<file path="src/rtl/pwm_update_ctrl.sv">
// pwm_update_ctrl: shadowed span/compare registers for a PWM block, committed
// atomically at the carrier bottom so outputs never change mid-period.
// Build option: define PWM_RAMP_LIMIT_EN to slew-limit compare outputs by
// MAX_STEP per carrier period (adds the RAMP state); undefined = direct load.
module pwm_update_ctrl #(
   parameter logic [15:0] DEAD     = 16'h00f0,
   parameter logic [15:0] MAX_STEP = 16'h0100
) (
   input  logic        CLK,
   input  logic        RST,
   input  logic        Wr_En,
   input  logic [1:0]  Wr_Addr,
   input  logic [15:0] Wr_Data,
   output logic        Wr_Ack,
   input  logic        Down_in,
   output logic [15:0] Span_out,
   output logic [15:0] CntU_out,
   output logic [15:0] CntV_out,
   output logic        Busy,
   output logic        Upd_Strb
);

   localparam logic [15:0] SPAN_MAX = 16'hfffd - DEAD;
   localparam logic [15:0] RST_SPAN = 16'hff00;
   localparam logic [1:0]  A_SPAN   = 2'd0;
   localparam logic [1:0]  A_CNTU   = 2'd1;
   localparam logic [1:0]  A_CNTV   = 2'd2;

   typedef enum logic [1:0] {
      IDLE = 2'd0,
      PEND = 2'd1
`ifdef PWM_RAMP_LIMIT_EN
      , RAMP = 2'd2
`endif
   } state_t;

   state_t      state_q, state_d;
   logic        down_q, down_d;
   logic        down_prev_q, down_prev_d;
   logic [15:0] span_sh_q, span_sh_d;
   logic [15:0] cntu_sh_q, cntu_sh_d;
   logic [15:0] cntv_sh_q, cntv_sh_d;
   logic [15:0] span_q, span_d;
   logic [15:0] cntu_q, cntu_d;
   logic [15:0] cntv_q, cntv_d;
   logic        ack_q, ack_d;
   logic        busy_q, busy_d;
   logic        upd_q, upd_d;

   logic        cb;
   logic        wr_ok;
   logic [15:0] tgt_u, tgt_v;
   logic [15:0] nxt_u, nxt_v;

   // carrier bottom: registered direction went down -> up
   assign cb    = down_prev_q & ~down_q;
   assign wr_ok = Wr_En & ~busy_q;

   // compare targets never exceed the committed span
   assign tgt_u = (cntu_sh_q < span_sh_q) ? cntu_sh_q : span_sh_q;
   assign tgt_v = (cntv_sh_q < span_sh_q) ? cntv_sh_q : span_sh_q;

`ifdef PWM_RAMP_LIMIT_EN
   // one slew-limited step toward tgt, 17-bit so neither direction wraps
   function automatic logic [15:0] step_to(input logic [15:0] cur, input logic [15:0] tgt);
      logic [16:0] up_sum;
      logic [16:0] tgt_sum;
      up_sum  = {1'b0, cur} + {1'b0, MAX_STEP};
      tgt_sum = {1'b0, tgt} + {1'b0, MAX_STEP};
      if (tgt >= cur) begin
         step_to = (up_sum >= {1'b0, tgt}) ? tgt : up_sum[15:0];
      end else begin
         step_to = (tgt_sum >= {1'b0, cur}) ? tgt : 16'(cur - MAX_STEP);
      end
   endfunction

   assign nxt_u = step_to(cntu_q, tgt_u);
   assign nxt_v = step_to(cntv_q, tgt_v);
`else
   assign nxt_u = tgt_u;
   assign nxt_v = tgt_v;

   // the step limit has no effect without the slew limiter
   if (MAX_STEP != 16'h0000) begin : g_step_unused
   end
`endif

   // host writes, commit FSM and carrier-bottom update
   always_comb begin
      state_d     = state_q;
      down_d      = Down_in;
      down_prev_d = down_q;
      span_sh_d   = span_sh_q;
      cntu_sh_d   = cntu_sh_q;
      cntv_sh_d   = cntv_sh_q;
      span_d      = span_q;
      cntu_d      = cntu_q;
      cntv_d      = cntv_q;
      ack_d       = 1'b0;
      upd_d       = 1'b0;

      if (wr_ok) begin
         ack_d = 1'b1;
         case (Wr_Addr)
            A_SPAN:  span_sh_d = (Wr_Data > SPAN_MAX) ? SPAN_MAX : Wr_Data;
            A_CNTU:  cntu_sh_d = Wr_Data;
            A_CNTV:  cntv_sh_d = Wr_Data;
            default: ;
         endcase
      end

      case (state_q)
         IDLE: begin
            // a CB coinciding with the commit is ignored; update waits a period
            if (wr_ok && (Wr_Addr == 2'd3)) state_d = PEND;
         end
         default: begin
            if (cb) begin
               span_d  = span_sh_q;
               cntu_d  = nxt_u;
               cntv_d  = nxt_v;
               upd_d   = 1'b1;
`ifdef PWM_RAMP_LIMIT_EN
               state_d = ((nxt_u == tgt_u) && (nxt_v == tgt_v)) ? IDLE : RAMP;
`else
               state_d = IDLE;
`endif
            end
         end
      endcase

      busy_d = (state_d != IDLE);
   end

   // state and output registers
   always_ff @(posedge CLK or posedge RST) begin
      if (RST) begin
         state_q     <= IDLE;
         down_q      <= 1'b0;
         down_prev_q <= 1'b0;
         span_sh_q   <= RST_SPAN;
         cntu_sh_q   <= 16'h0000;
         cntv_sh_q   <= 16'h0000;
         span_q      <= RST_SPAN;
         cntu_q      <= 16'h0000;
         cntv_q      <= 16'h0000;
         ack_q       <= 1'b0;
         busy_q      <= 1'b0;
         upd_q       <= 1'b0;
      end else begin
         state_q     <= state_d;
         down_q      <= down_d;
         down_prev_q <= down_prev_d;
         span_sh_q   <= span_sh_d;
         cntu_sh_q   <= cntu_sh_d;
         cntv_sh_q   <= cntv_sh_d;
         span_q      <= span_d;
         cntu_q      <= cntu_d;
         cntv_q      <= cntv_d;
         ack_q       <= ack_d;
         busy_q      <= busy_d;
         upd_q       <= upd_d;
      end
   end

   assign Wr_Ack   = ack_q;
   assign Span_out = span_q;
   assign CntU_out = cntu_q;
   assign CntV_out = cntv_q;
   assign Busy     = busy_q;
   assign Upd_Strb = upd_q;

endmodule

</file>
<file path="config.mk">
export PLATFORM = asap7
export DESIGN_NAME = pwm_update_ctrl
export DESIGN_NICKNAME = d
export VERILOG_FILES = /design/src/rtl/pwm_update_ctrl.sv
export SDC_FILE = /design/constraint.sdc
export NUM_CORES = 1
export LEC_CHECK = 0
export ABC_AREA = 1
export BUFFER_PORTS_ARGS = -buffer_cell BUFx4_ASAP7_75t_R
export CAP_MARGIN = 20
export CORE_ASPECT_RATIO = 0.6
export CORE_MARGIN = 0.75
export CORE_UTILIZATION = 50
export CORNER = TC
export CTS_BUF_LIST = BUFx4_ASAP7_75t_R
export DETAILED_ROUTE_END_ITERATION = 10
export PLACE_DENSITY = 0.74
export SETUP_SLACK_MARGIN = 40.0
export SLEW_MARGIN = 20
export SYNTH_ARGS = -nofsm -noshare
export SYNTH_HDL_FRONTEND = slang
export SYNTH_SLANG_ARGS = --single-unit
</file>
<file path="constraint.sdc">
# times in ps, capacitances in fF
create_clock -name CLK -period 410 [get_ports CLK]
set_input_delay 0 -clock CLK [delete_from_list [all_inputs] [get_ports CLK]]
set_output_delay 0 -clock CLK [all_outputs]
set_load 1 [all_outputs]
</file>
Yosys cells after proc, flatten, opt, wreduce, memory -nomap -nowiden
Index checks and enable logic that the tools add are counted.

Magnitude comparators: 3. Eq/ne operators: 3. Multiplexer cells: 9. Bitwise gates (word level): 5. Reduce and logical (&&, ||, !) cells: 8.

Operators with widths (number): $mux W16 (3); $lt A16 B16 Y1 (2); $gt A16 B16 Y1 const B (1); $reduce_and A2 Y1 (4); $mux W2 (3); $eq A2 B2 Y1 const B (2); $logic_not A2 Y1 (2); $mux W1 (3); $not A1 Y1 (3); $and A1 B1 Y1 (2); $eq A2 B1 Y1 const B (1); $reduce_bool A2 Y1 (1); $logic_and A1 B1 Y1 (1).

Register bits after elaboration: 103. Input bits: 22.

Longest topological paths before layout
Gate-level depths: netlist of run 1.

Word-level depth: 6. Mapped depth: 9. Gate-level depth less buffers: 8.

Worst setup path after synthesis of run 1
Ideal clock, no wire load.

Path type: register to register. Start point: reg span_sh_q[11]. End point: reg cntv_q[11] (netlist: CntV_out[11]). Data arrival time: 250.9 ps. Required time: 386.2 ps. Slack: 135.3 ps. Cell stages (with the launch flop): 10. Path buffers: 1. Period minus slack after synthesis: 274.7 ps. Cells stage by stage: DFFASRHQNx1 INVx1 NOR2x1 AOI21x1 OAI21x1 AOI21x1 OAI21x1 BUFx3 AND2x2 OAI21x1.

Cells in the longest elaborated chain, start to end: 2.

Ends and longest elaborated chain: from (decl) (RTL line 40) `logic [15:0] span_sh_q, span_sh_d;`; from (signal assigned) (RTL line 154) `span_sh_q <= span_sh_d;`; $lt A16 B16 Y1 (RTL line 61) `assign tgt_v = (cntv_sh_q < span_sh_q) ? cntv_sh_q : span_sh_q;`; $mux W16 * (RTL line 61); to (signal assigned) (RTL line 159) `cntv_q <= cntv_d;`; to (decl) (RTL line 45) `logic [15:0] cntv_q, cntv_d;`.

Mark *: on every way between the ends. The rest lies on a longest branch, timed or not. A chain may end at the register's enable or synchronous reset.

Final worst setup path of run 1
Start point: reg span_sh_q[2]. End point: reg cntu_q[1] (netlist: CntU_out[1]).

Cells in the longest elaborated chain, start to end: 2.

Ends and longest elaborated chain: $lt A16 B16 Y1 (RTL line 60) `assign tgt_u = (cntu_sh_q < span_sh_q) ? cntu_sh_q : span_sh_q;`; $mux W16 (RTL line 60); to (signal assigned) (RTL line 158) `cntu_q <= cntu_d;`; to (decl) (RTL line 44) `logic [15:0] cntu_q, cntu_d;`.

No other way between the ends.

==> results.toml, run 1 <==
[run_status]
status = "finished, final reports clean"

[yosys]
synth_area_leaders = "DFFASRHQNx1, OAI21x1, NOR2x1"
syn_area_sq_um = 87.2
ys_warn_count = 1
synth_top_area_share_pct = 44.8
yosysTopAreaCell = "DFFASRHQNx1"
synth_cell_types = 25
syn_inst = 648
async_flop_share_pct = 100
ys_top_cells_by_count = "INVx1, DFFASRHQNx1, NOR2x1"
ys_ff_latch = 103
yosysSeqAreaShare_pct = 44.8
ys.flop_type = "DFFASRHQNx1"
yosysMostFrequentCell = "INVx1"
synth.avg_cell_area_sq_um = 0.135

[clocking]
cts_resized = 0
htreeDepth = 3
postCtsSetupBuffers = 0
cts_root_buf = "BUFx4"
clk_pin_slew_ps = 30
tritoncts = "built"
clk_path_buf_depth = 2
cts_sinks = 103
postCtsHoldBufs = 55
clk_latency_ps = 68
cts_inserted_buffers = 9

[timing]
hold_viol = 0
rsz0062_at_grt = "false"
slew_headroom_pct = 33.0
whs_ps = 3.10
period_minus_slack_ps = 314
drv_slew = 0
fmax_ghz = 3.18
post-route-period-util_pct = 76.7
worst_pin_slew_ps = 214
setup-violations-final = 0
clock_skew_ps = 5.31
tns_ps = 0

[grt]
grt_max_degree = 66
grt_pass1_vias = 5670
grt_usage_pct = 10.2
grt_pass1_wl_mm = 2.83
overflow = 0

[pwr]
p_leak_uw = 0.0701
ir_worst_vdd_uv = 2990
power_density_nw_per_um2 = 12800

[routing]
wl_m3_um = 782
ant_nets = 0
vias = 6177
wirelength_mm = 1.74
drc = 0
vias_per_cell = 6.47
wl_per_cell_um = 1.83
m4_length_um = 188
drt-initial-drc-count = 131
drt_pass1_iterations = 4
m2_length_um = 726

[worst_setup_path]
endpoint_kind = "flip-flop"
cpPeakStageDelay_ps = 84
crit_path_start_kind = "flip-flop"
crit_top_cell = "OAI21x1"
crit_arrival_ps = 363
critical_path_class = "reg -> reg"
cp_max_fo = 16
cpMaxStageDelayCell = "DFFASRHQNx1"
path_cells = "INVx1 > NOR2x1 > AOI21x1 > OAI21x1 > AOI21x1 > OAI21x1 > BUFx3 > AND2x4 > OAI21x1"
cp.required_ps = 459
crit_family = "flip-flops"
critical_path_buf_inv_count = 2

[floorplan]
rows = 37
initial_core_util_pct = 51.3
core_area_sq_um = 170
dieArea_sq_um = 218
chipHeight_um = 11.7
die_w_um = 18.6
io_pins = 73

[final_layout]
layout-drive-gt1-share_pct = 26.0
syn2layout_area_growth_pct = 21.3
final_nets = 897
diodes = 0
instances_no_fill = 954
final_area_sq_um = 106

[placement]
gp_congestion = 0.575
place_area_sq_um = 100
place.detailed.hpwl_mm = 1.23
placedCellCount = 881
io_buffers = 72

[min_path]
hold_path.class = "in -> async"

[flow_run]
maxCapViolations = 0
-- worst register-to-register path, stage by stage (launching register included) --
cell and delay (ps):
DFFASRHQNx1 84, INVx1 38, NOR2x1 20, AOI21x1 17, OAI21x1 18, AOI21x1 17
OAI21x1 13, BUFx3 37, AND2x4 40, OAI21x1 11
-- final timing paths --
| check | to | depth (start not counted) | from | slack (ps) |
|---|---|---|---|---|
| max | CntU_out[1] | 9 | span_sh_q[2] | 96 |
| min | CntU_out[5] | 4 | RST | 3 |
| max reg2reg | CntU_out[1] | 9 | span_sh_q[2] | 96 |
| min reg2reg | down_prev_q | 1 | down_prev_d | 50 |
| max in group asynchronous | state_q[0] | 5 | RST | 276 |
| min in group CLK | span_sh_q[1] | 5 | Wr_Data[1] | 6 |
-- per-stage QoR --
stage | total power, uW | util [%] | setup WS (ps)
2_1_floorplan | 1020 | - | 135
5_1_grt | 1400 | 62.3 | 82.2
4_1_cts | 1350 | 62.2 | 98.2
3_5_place_dp | 1190 | 58.9 | 98.2
6_report | 1350 | 62.3 | 95.5
3_3_place_gp | 1190 | 58.9 | 101
-- power breakdown --
part / total, uW / internal (uW) / switching (uW)
Sequential: 492 / 404 / 88.3
Combinational: 703 / 351 / 353
Clock: 154 / 55.9 / 97.9
-- kinds of logic after synthesis --
logic type	count (synthesis)	synth area share [%]
and+or+nand+nor	210	22.1
AOI/OAI and AO/OA	158	19.2
buffers and inverters	148	8.71
DFF	103	44.8
xor gates and xnor gates	28	5.18
other	1	0.0501
-- layout make-up --
cell class | instances | area [sq um]
clock buffer | 12 | 1.22
clock inverter | 4 | 0.262
fill | 894 | 64.1
multi-input combinational | 396 | 40.5
inverter | 122 | 5.48
sequential | 103 | 39.0
timing repair buffer | 140 | 12.6
tie | 103 | 4.51
tap | 74 | 2.16
-- registers in the layout, summed over array words and instances, names as in the netlist --
name	count
cntu_sh_q	16
Busy	1
Upd_Strb	1
down_prev_q	1
cntv_sh_q	16
Wr_Ack	1
CntU_out	16
span_sh_q	16
Span_out	16
state_q	2
CntV_out	16
down_prev_d	1
-- per-layer routing --
layer / part of all wire (%) / GRT usage (%) / up-vias
M6: 0 / 0 / 0
M7: 0 / 0 / -
M3: 45 / 18.6 / 341
M4: 11 / 3.15 / 56
M2: 42 / 26.5 / 3448
M5: 2.6 / 2.29 / 0
M1: - / - / 2332
-- cell usage in the layout (no fill, tap or decap), drive strengths merged, types with 3 or more instances in the layout --
cell type / count
AND2: 33
AND3: 11
AND4: 3
AO21: 61
AOI21: 16
BUF: 152
DFFASRHQN: 103
INV: 126
NAND2: 64
NOR2: 96
OAI21: 77
OAI22: 3
TIEHI: 103
XNOR2: 28
(Power assumes the default switching activity.)
==> run 2: changes to the inputs <==
--- a/config.mk
+++ b/config.mk
@@ -5,7 +5,7 @@
 export SDC_FILE = /design/constraint.sdc
 export NUM_CORES = 1
 export LEC_CHECK = 0
-export ABC_AREA = 1
+export ABC_AREA = 0
 export BUFFER_PORTS_ARGS = -buffer_cell BUFx4_ASAP7_75t_R
 export CAP_MARGIN = 20
 export CORE_ASPECT_RATIO = 0.6
@@ -14,7 +14,7 @@
 export CORNER = TC
 export CTS_BUF_LIST = BUFx4_ASAP7_75t_R
 export DETAILED_ROUTE_END_ITERATION = 10
-export PLACE_DENSITY = 0.74
+export PLACE_DENSITY = 0.72
 export SETUP_SLACK_MARGIN = 40.0
 export SLEW_MARGIN = 20
 export SYNTH_ARGS = -nofsm -noshare
==> constraint.sdc (replaced) <==
# times in ps, capacitances in fF
create_clock -name CLK -period 300 [get_ports CLK]
set_input_delay 0 -clock CLK [delete_from_list [all_inputs] [get_ports CLK]]
set_output_delay 0 -clock CLK [all_outputs]
set_load 1 [all_outputs]
==> run 2 against run 1 <==
The flow now finishes with violations (negative setup slack). Synthesized area shrank 7.3%. Maximum frequency is 4.0% lower. Largest power group unchanged. Worst setup slack lost 120 ps. Hold slack improved by 3.1 ps. Clock skew up 1.2 ps. Non-clock buffer count is 80 higher. Power is 36% higher. Combinational power up 30%. Sequential share of layout area shrank 0.22 points. Critical endpoint is now CntU_out[13]. Register-to-register slack lost 120 ps. Largest cell class is now sequential cells. Utilization increased by 4.7 points.
==> results.toml, run 2 <==
[yosys]
synth_area_leaders = "DFFASRHQNx1, NAND2x1, OA21x2"
yosysMostFrequentCell = "DFFASRHQNx1"
syn_inst = 549
syn_area_sq_um = 80.9
yosysSeqAreaShare_pct = 48.3
ys_warn_count = 1
synth.avg_cell_area_sq_um = 0.147
synth_top_area_share_pct = 48.3
synth_cell_types = 36
ys_top_cells_by_count = "DFFASRHQNx1, INVx1, NAND2x1"
ys.flop_type = "DFFASRHQNx1"
async_flop_share_pct = 100
ys_ff_latch = 103
yosysTopAreaCell = "DFFASRHQNx1"

[timing]
rsz0062_at_grt = "true"
post-route-period-util_pct = 109
period_minus_slack_ps = 328
clock_skew_ps = 6.50
drv_slew = 0
hold_viol = 0
slew_headroom_pct = 61.4
fmax_ghz = 3.05
worst_pin_slew_ps = 124
finalWorstSetupSlack_ps = -27.7
setup-violations-final = 30

[floorplan]
rows = 36
initial_core_util_pct = 50.8
core_area_sq_um = 159
dieArea_sq_um = 203
chipHeight_um = 11.4
io_pins = 73
die_w_um = 17.9

[pwr]
p_leak_uw = 0.0769
power_density_nw_per_um2 = 17300
p_total_uw = 1840
ir_worst_vdd_uv = 7890

[flow_run]
maxCapViolations = 0

[final_layout]
diodes = 0
layout-drive-gt1-share_pct = 40.5
final_nets = 875
final_area_sq_um = 106
syn2layout_area_growth_pct = 31.6
mostFrequentLayoutCells = "DFFASRHQNx1, TIEHIx1, INVx1, BUFx4, BUFx2"

[routing]
drt-initial-drc-count = 129
drt_pass1_iterations = 4
ant_nets = 0
wirelength_mm = 1.79
vias = 6367
vias_per_cell = 6.85
wl_per_cell_um = 1.93
drc = 0

[clocking]
htreeDepth = 3
clk_latency_ps = 68
cts_inserted_buffers = 9
clk_pin_slew_ps = 32
cts_sinks = 103
tritoncts = "built"
cts_root_buf = "BUFx4"
clk_path_buf_depth = 2

[grt]
grt_pass1_wl_mm = 2.86
grt_max_degree = 56
overflow = 0
grt_pass1_vias = 5572
grt_usage_pct = 11.1

[worst_setup_path]
critical_path_class = "reg -> reg"
r2r.worst_path.cells = 7
crit_arrival_ps = 389
crit_path_start_kind = "flip-flop"
cp_max_fo = 5
endpoint_kind = "flip-flop"
cp.required_ps = 361

[placement]
place_area_sq_um = 98.1
gp_congestion = 0.619
io_buffers = 72
place.detailed.hpwl_mm = 1.31
pre_cts_ws_ps = -22.2

[run_status]
violations = "negative setup slack"
status = "finished with violations"

[min_path]
holdPathStages = 5
hold_path.class = "in -> reg"
## run 2: cell types whose count changed after synthesis, moves of 15 or more
cell | previous run | this run
NOR2x1 | 94 | 1
AOI22x1 | 0 | 17
INVx1 | 115 | 98
XNOR2x2 | 26 | 4
OA21x2 | 0 | 46
AND3x1 | 11 | 34
AO22x1 | 0 | 18
OAI21x1 | 77 | 5
AO21x1 | 61 | 9
OA211x2 | 0 | 15
## run 2: logic make-up (layout without fill, tap and decap cells)
| group | count (synthesis) | in the layout | synth area share [%] |
|---|---|---|---|
| AO/OA/AOI/OAI | 155 | 155 | 24.0 |
| XOR/XNOR | 10 | 10 | 2.02 |
| adder cells (fa/ha/maj) | 4 | 4 | 0.649 |
| buffers and inverters | 129 | 333 | 8.55 |
| flip-flops | 103 | 103 | 48.3 |
| other | 1 | 103 | 0.0541 |
| AND/OR/NAND/NOR | 147 | 149 | 16.4 |
## run 2: final cells by class
class	instances	area (sq um)
sequential	103	39.0
fill	862	52.6
clock inverter	5	0.321
tap	72	2.10
multi-input combinational	318	35.2
clock buffer	10	1.02
timing repair buffer	220	19.9
tie	103	4.51
inverter	98	4.33
## run 2: layer usage
layer / up-vias / wire [um] / track usage (%) / part of all wire [%]
M1: 2348 / - / - / -
M2: 3473 / 779 / 32.2 / 43
M3: 510 / 711 / 17.5 / 40
M4: 36 / 277 / 3.61 / 15
M5: 0 / 23 / 1.45 / 1.3
M6: 0 / 0 / 0 / 0
M7: - / 0 / 0 / 0
## run 2: timing repair
action | in CTS | in global routing
setup endpoints to repair | 32 | 35
resized for setup | 6 | 4
endpoints found under the hold margin | 78 | 0
setup buffers | 2 | 4
hold buffers | 80 | 0
pin swaps | 1 | 2
gates cloned | 1 | 1
## run 2: worst paths after layout
| kind | to | slack (ps) | startpoint |
|---|---|---|---|
| hold / removal | down_prev_d | 6 | Down_in |
| min in group asynchronous | Span_out[11] | 12 | RST |
| hold reg to reg | CntV_out[15] | 55 | CntV_out[15] |
| setup / recovery | CntU_out[13] | -28 | span_sh_q[14] |
| max in group asynchronous | span_sh_q[8] | 189 | RST |
| setup reg to reg | CntU_out[13] | -28 | span_sh_q[14] |
## run 2: worst max-delay path: stages, from the launching register on
cell and delay, ps:
DFFASRHQNx1 77, XNOR2x1 28, OA211x2 39, OA211x2 37, AO222x2 48, BUFx3 27
OR3x1 27, OA211x2 38
## run 2: metrics by stage
| stage | setup TNS, ps | hold slack, ps | utilization, % | std cells |
|---|---|---|---|---|
| final | -579 | 6.22 | 66.9 | 929 |
| after global routing | -734 | 2.74 | 66.9 | 929 |
| after CTS | -415 | 4.48 | 66.5 | 924 |
| after detailed placement | -482 | 12.7 | 61.7 | 826 |
| after global placement | -364 | 12.6 | 61.7 | 826 |
| after floorplan | -313 | -10.4 | - | 651 |
## run 2: report_power, final
part	internal, uW	switching [uW]
Sequential	607	124
Clock	65.6	130
Combinational	526	385
Total	1200	639
==> run 3: changes to the inputs <==
--- a/config.mk
+++ b/config.mk
@@ -8,13 +8,15 @@
 export ABC_AREA = 0
 export BUFFER_PORTS_ARGS = -buffer_cell BUFx4_ASAP7_75t_R
 export CAP_MARGIN = 20
+export CELL_PAD_IN_SITES_DETAIL_PLACEMENT = 1
+export CELL_PAD_IN_SITES_GLOBAL_PLACEMENT = 1
 export CORE_ASPECT_RATIO = 0.6
 export CORE_MARGIN = 0.75
-export CORE_UTILIZATION = 50
+export CORE_UTILIZATION = 49
 export CORNER = TC
 export CTS_BUF_LIST = BUFx4_ASAP7_75t_R
 export DETAILED_ROUTE_END_ITERATION = 10
-export PLACE_DENSITY = 0.72
+export PLACE_DENSITY_LB_ADDON = 0.1
 export SETUP_SLACK_MARGIN = 40.0
 export SLEW_MARGIN = 20
 export SYNTH_ARGS = -nofsm -noshare
==> run 3 against run 2 <==
The run still ends with negative setup slack unresolved. Cell area shrank 0.99%. Critical path depth unchanged. Global-route usage increased by 1.5 points. Clock power barely moved. Register-to-register slack better by 2 ps. Clock skew is 0.60 ps lower. Power decreased by 0.59%. Count of clock-buffer cells in the layout shrank 1. Non-clock buffer count shrank 6. Final cell count down 0.97%. Utilization shrank 1.5 points. Die area grew 1.8%.
==> results.toml, run 3 (synthesis gave the netlist of run 2 again) <==
[routing]
wl_m3_um = 946
wirelength_mm = 2.09
drt_pass1_iterations = 4
m2_length_um = 859
wl_per_cell_um = 2.28
vias_per_cell = 7.10
m4_length_um = 261
vias = 6535
drt-initial-drc-count = 164
drc = 0
ant_nets = 0

[clocking]
tritoncts = "built"
clk_pin_slew_ps = 29
clk_latency_ps = 68
cts_sinks = 103
htreeDepth = 3
clk_path_buf_depth = 2
cts_root_buf = "BUFx4"
cts_inserted_buffers = 9

[placement]
place.detailed.hpwl_mm = 1.46
placedCellCount = 829
pre_cts_ws_ps = -21.4
io_buffers = 72
gp_congestion = 0.589

[timing]
finalWorstSetupSlack_ps = -26.1
whs_ps = 3.50
period_minus_slack_ps = 326
hold_viol = 0
drv_slew = 0
tns_ps = -682
fmax_ghz = 3.07
setup-violations-final = 30
clock_skew_ps = 5.90
post-route-period-util_pct = 109
rsz0062_at_grt = "true"
worst_pin_slew_ps = 177
slew_headroom_pct = 44.7

[final_layout]
mostFrequentLayoutCells = "DFFASRHQNx1, TIEHIx1, INVx1, BUFx4, BUFx2"
final_nets = 868
multiInputGateArea_sq_um = 35.0
layout-drive-gt1-share_pct = 39.5
diodes = 0
instances_no_fill = 920
seq_area_sq_um = 39.0
syn2layout_area_growth_pct = 30.3
post-route-util_pct = 65.4
nFillCells = 1243

[worst_setup_path]
cp_max_fo = 18
crit_family = "compound AO/OA/AOI/OAI gates"
cpPeakStageDelay_ps = 81
r2r_setup_slack_ps = -26
crit_arrival_ps = 389
path_cells = "XNOR2x1 > OA211x2 > OA211x2 > AO222x2 > BUFx6f > OR4x1 > AND3x1"
crit_top_cell = "OA211x2"
r2r.worst_path.cells = 7
cp.required_ps = 363
critical_path_buf_inv_count = 1
crit_path_start_kind = "flip-flop"
rr_startpoint = "span_sh_q[15]"
r2r_end = "CntU_out[6]"
cpMaxStageDelayCell = "DFFASRHQNx1"
endpoint_kind = "flip-flop"
critical_path_class = "reg -> reg"

[run_status]
violations = "negative setup slack"
status = "finished with violations"

[grt]
overflow = 0
grt_pass1_wl_mm = 3.30
grt_usage_pct = 12.5
grt_pass1_vias = 6001
grt_max_degree = 56

[pwr]
clkPwrFrac_pct = 10.6
p_leak_uw = 0.0755
p_seq_share_pct = 40.0
swShare_pct = 35.4
p_comb_share_pct = 49.4
ir_worst_vdd_uv = 7630
netSwitchingPower_uw = 647
power_density_nw_per_um2 = 17300
p_int_uw = 1180

[floorplan]
initial_core_util_pct = 50.2
rows = 36
dieArea_sq_um = 207
io_pins = 73
core_area_sq_um = 161
chipHeight_um = 11.5
die_w_um = 18.1

[min_path]
min_to = "cntv_sh_q[9]"
hold_path.class = "in -> reg"
holdPathStages = 4
hold_start = "Wr_Data[9]"

[flow_run]
maxCapViolations = 0
## run 3: tightest hold or removal path: stages
cell	delay [ps]
BUFx2	16
BUFx4	26
BUFx2	23
OA21x2	24
## run 3: power by group through the flow
stage	combinational (uW)	clock, uW	sequential (uW)
2_1_floorplan	557	0	731
6_report	903	194	730
4_1_cts	898	193	729
3_5_place_dp	861	0	743
5_1_grt	947	204	740
3_3_place_gp	844	0	739
## run 3: layout make-up
class	count	area share, %
Clock buffer	9	0.872
Inverter	98	4.11
Multi-Input combinational cell	317	33.2
Tie cell	103	4.28
Sequential cell	103	37.1
Timing Repair Buffer	214	18.2
Clock inverter	4	0.291
Tap cell	72	1.99
## run 3: worst max-delay path by stage
stage                         endpoint     startpoint  cells past startpoint  slack [ps]
after detailed placement  CntU_out[13]  span_sh_q[15]                      7         -21
after global placement    CntU_out[14]  span_sh_q[15]                      7         -17
final                      CntU_out[6]  span_sh_q[15]                      7         -26
after CTS                 CntU_out[13]  span_sh_q[15]                      7         -23
after global routing       CntU_out[5]  span_sh_q[15]                      7         -35
after floorplan            CntV_out[0]  cntv_sh_q[14]                      8         -24
## run 3: repair_timing
action / in CTS / in global routing
resized for setup: 2 / 5
pin swaps: 1 / 3
setup endpoints to repair: 30 / 33
hold buffers: 73 / 1
hold endpoints to repair: 90 / 4
setup buffers: 2 / 1
gates cloned: 1 / 0
## run 3: metrics by stage
step,cell area [sq um],power (uW)
2_1_floorplan,85.6,1290
3_3_place_gp,98.2,1580
6_report,105,1830
5_1_grt,105,1890
3_5_place_dp,98.2,1600
4_1_cts,105,1820
## run 3: metal layers
layer | up-vias | track usage, % | part of all wire [%]
M7 | - | 0 | 0
M6 | 0 | 0 | 0
M5 | 0 | 1.85 | 1.3
M4 | 40 | 3.05 | 12
M3 | 475 | 22.9 | 45
M2 | 3688 | 34.0 | 41
M1 | 2332 | - | -
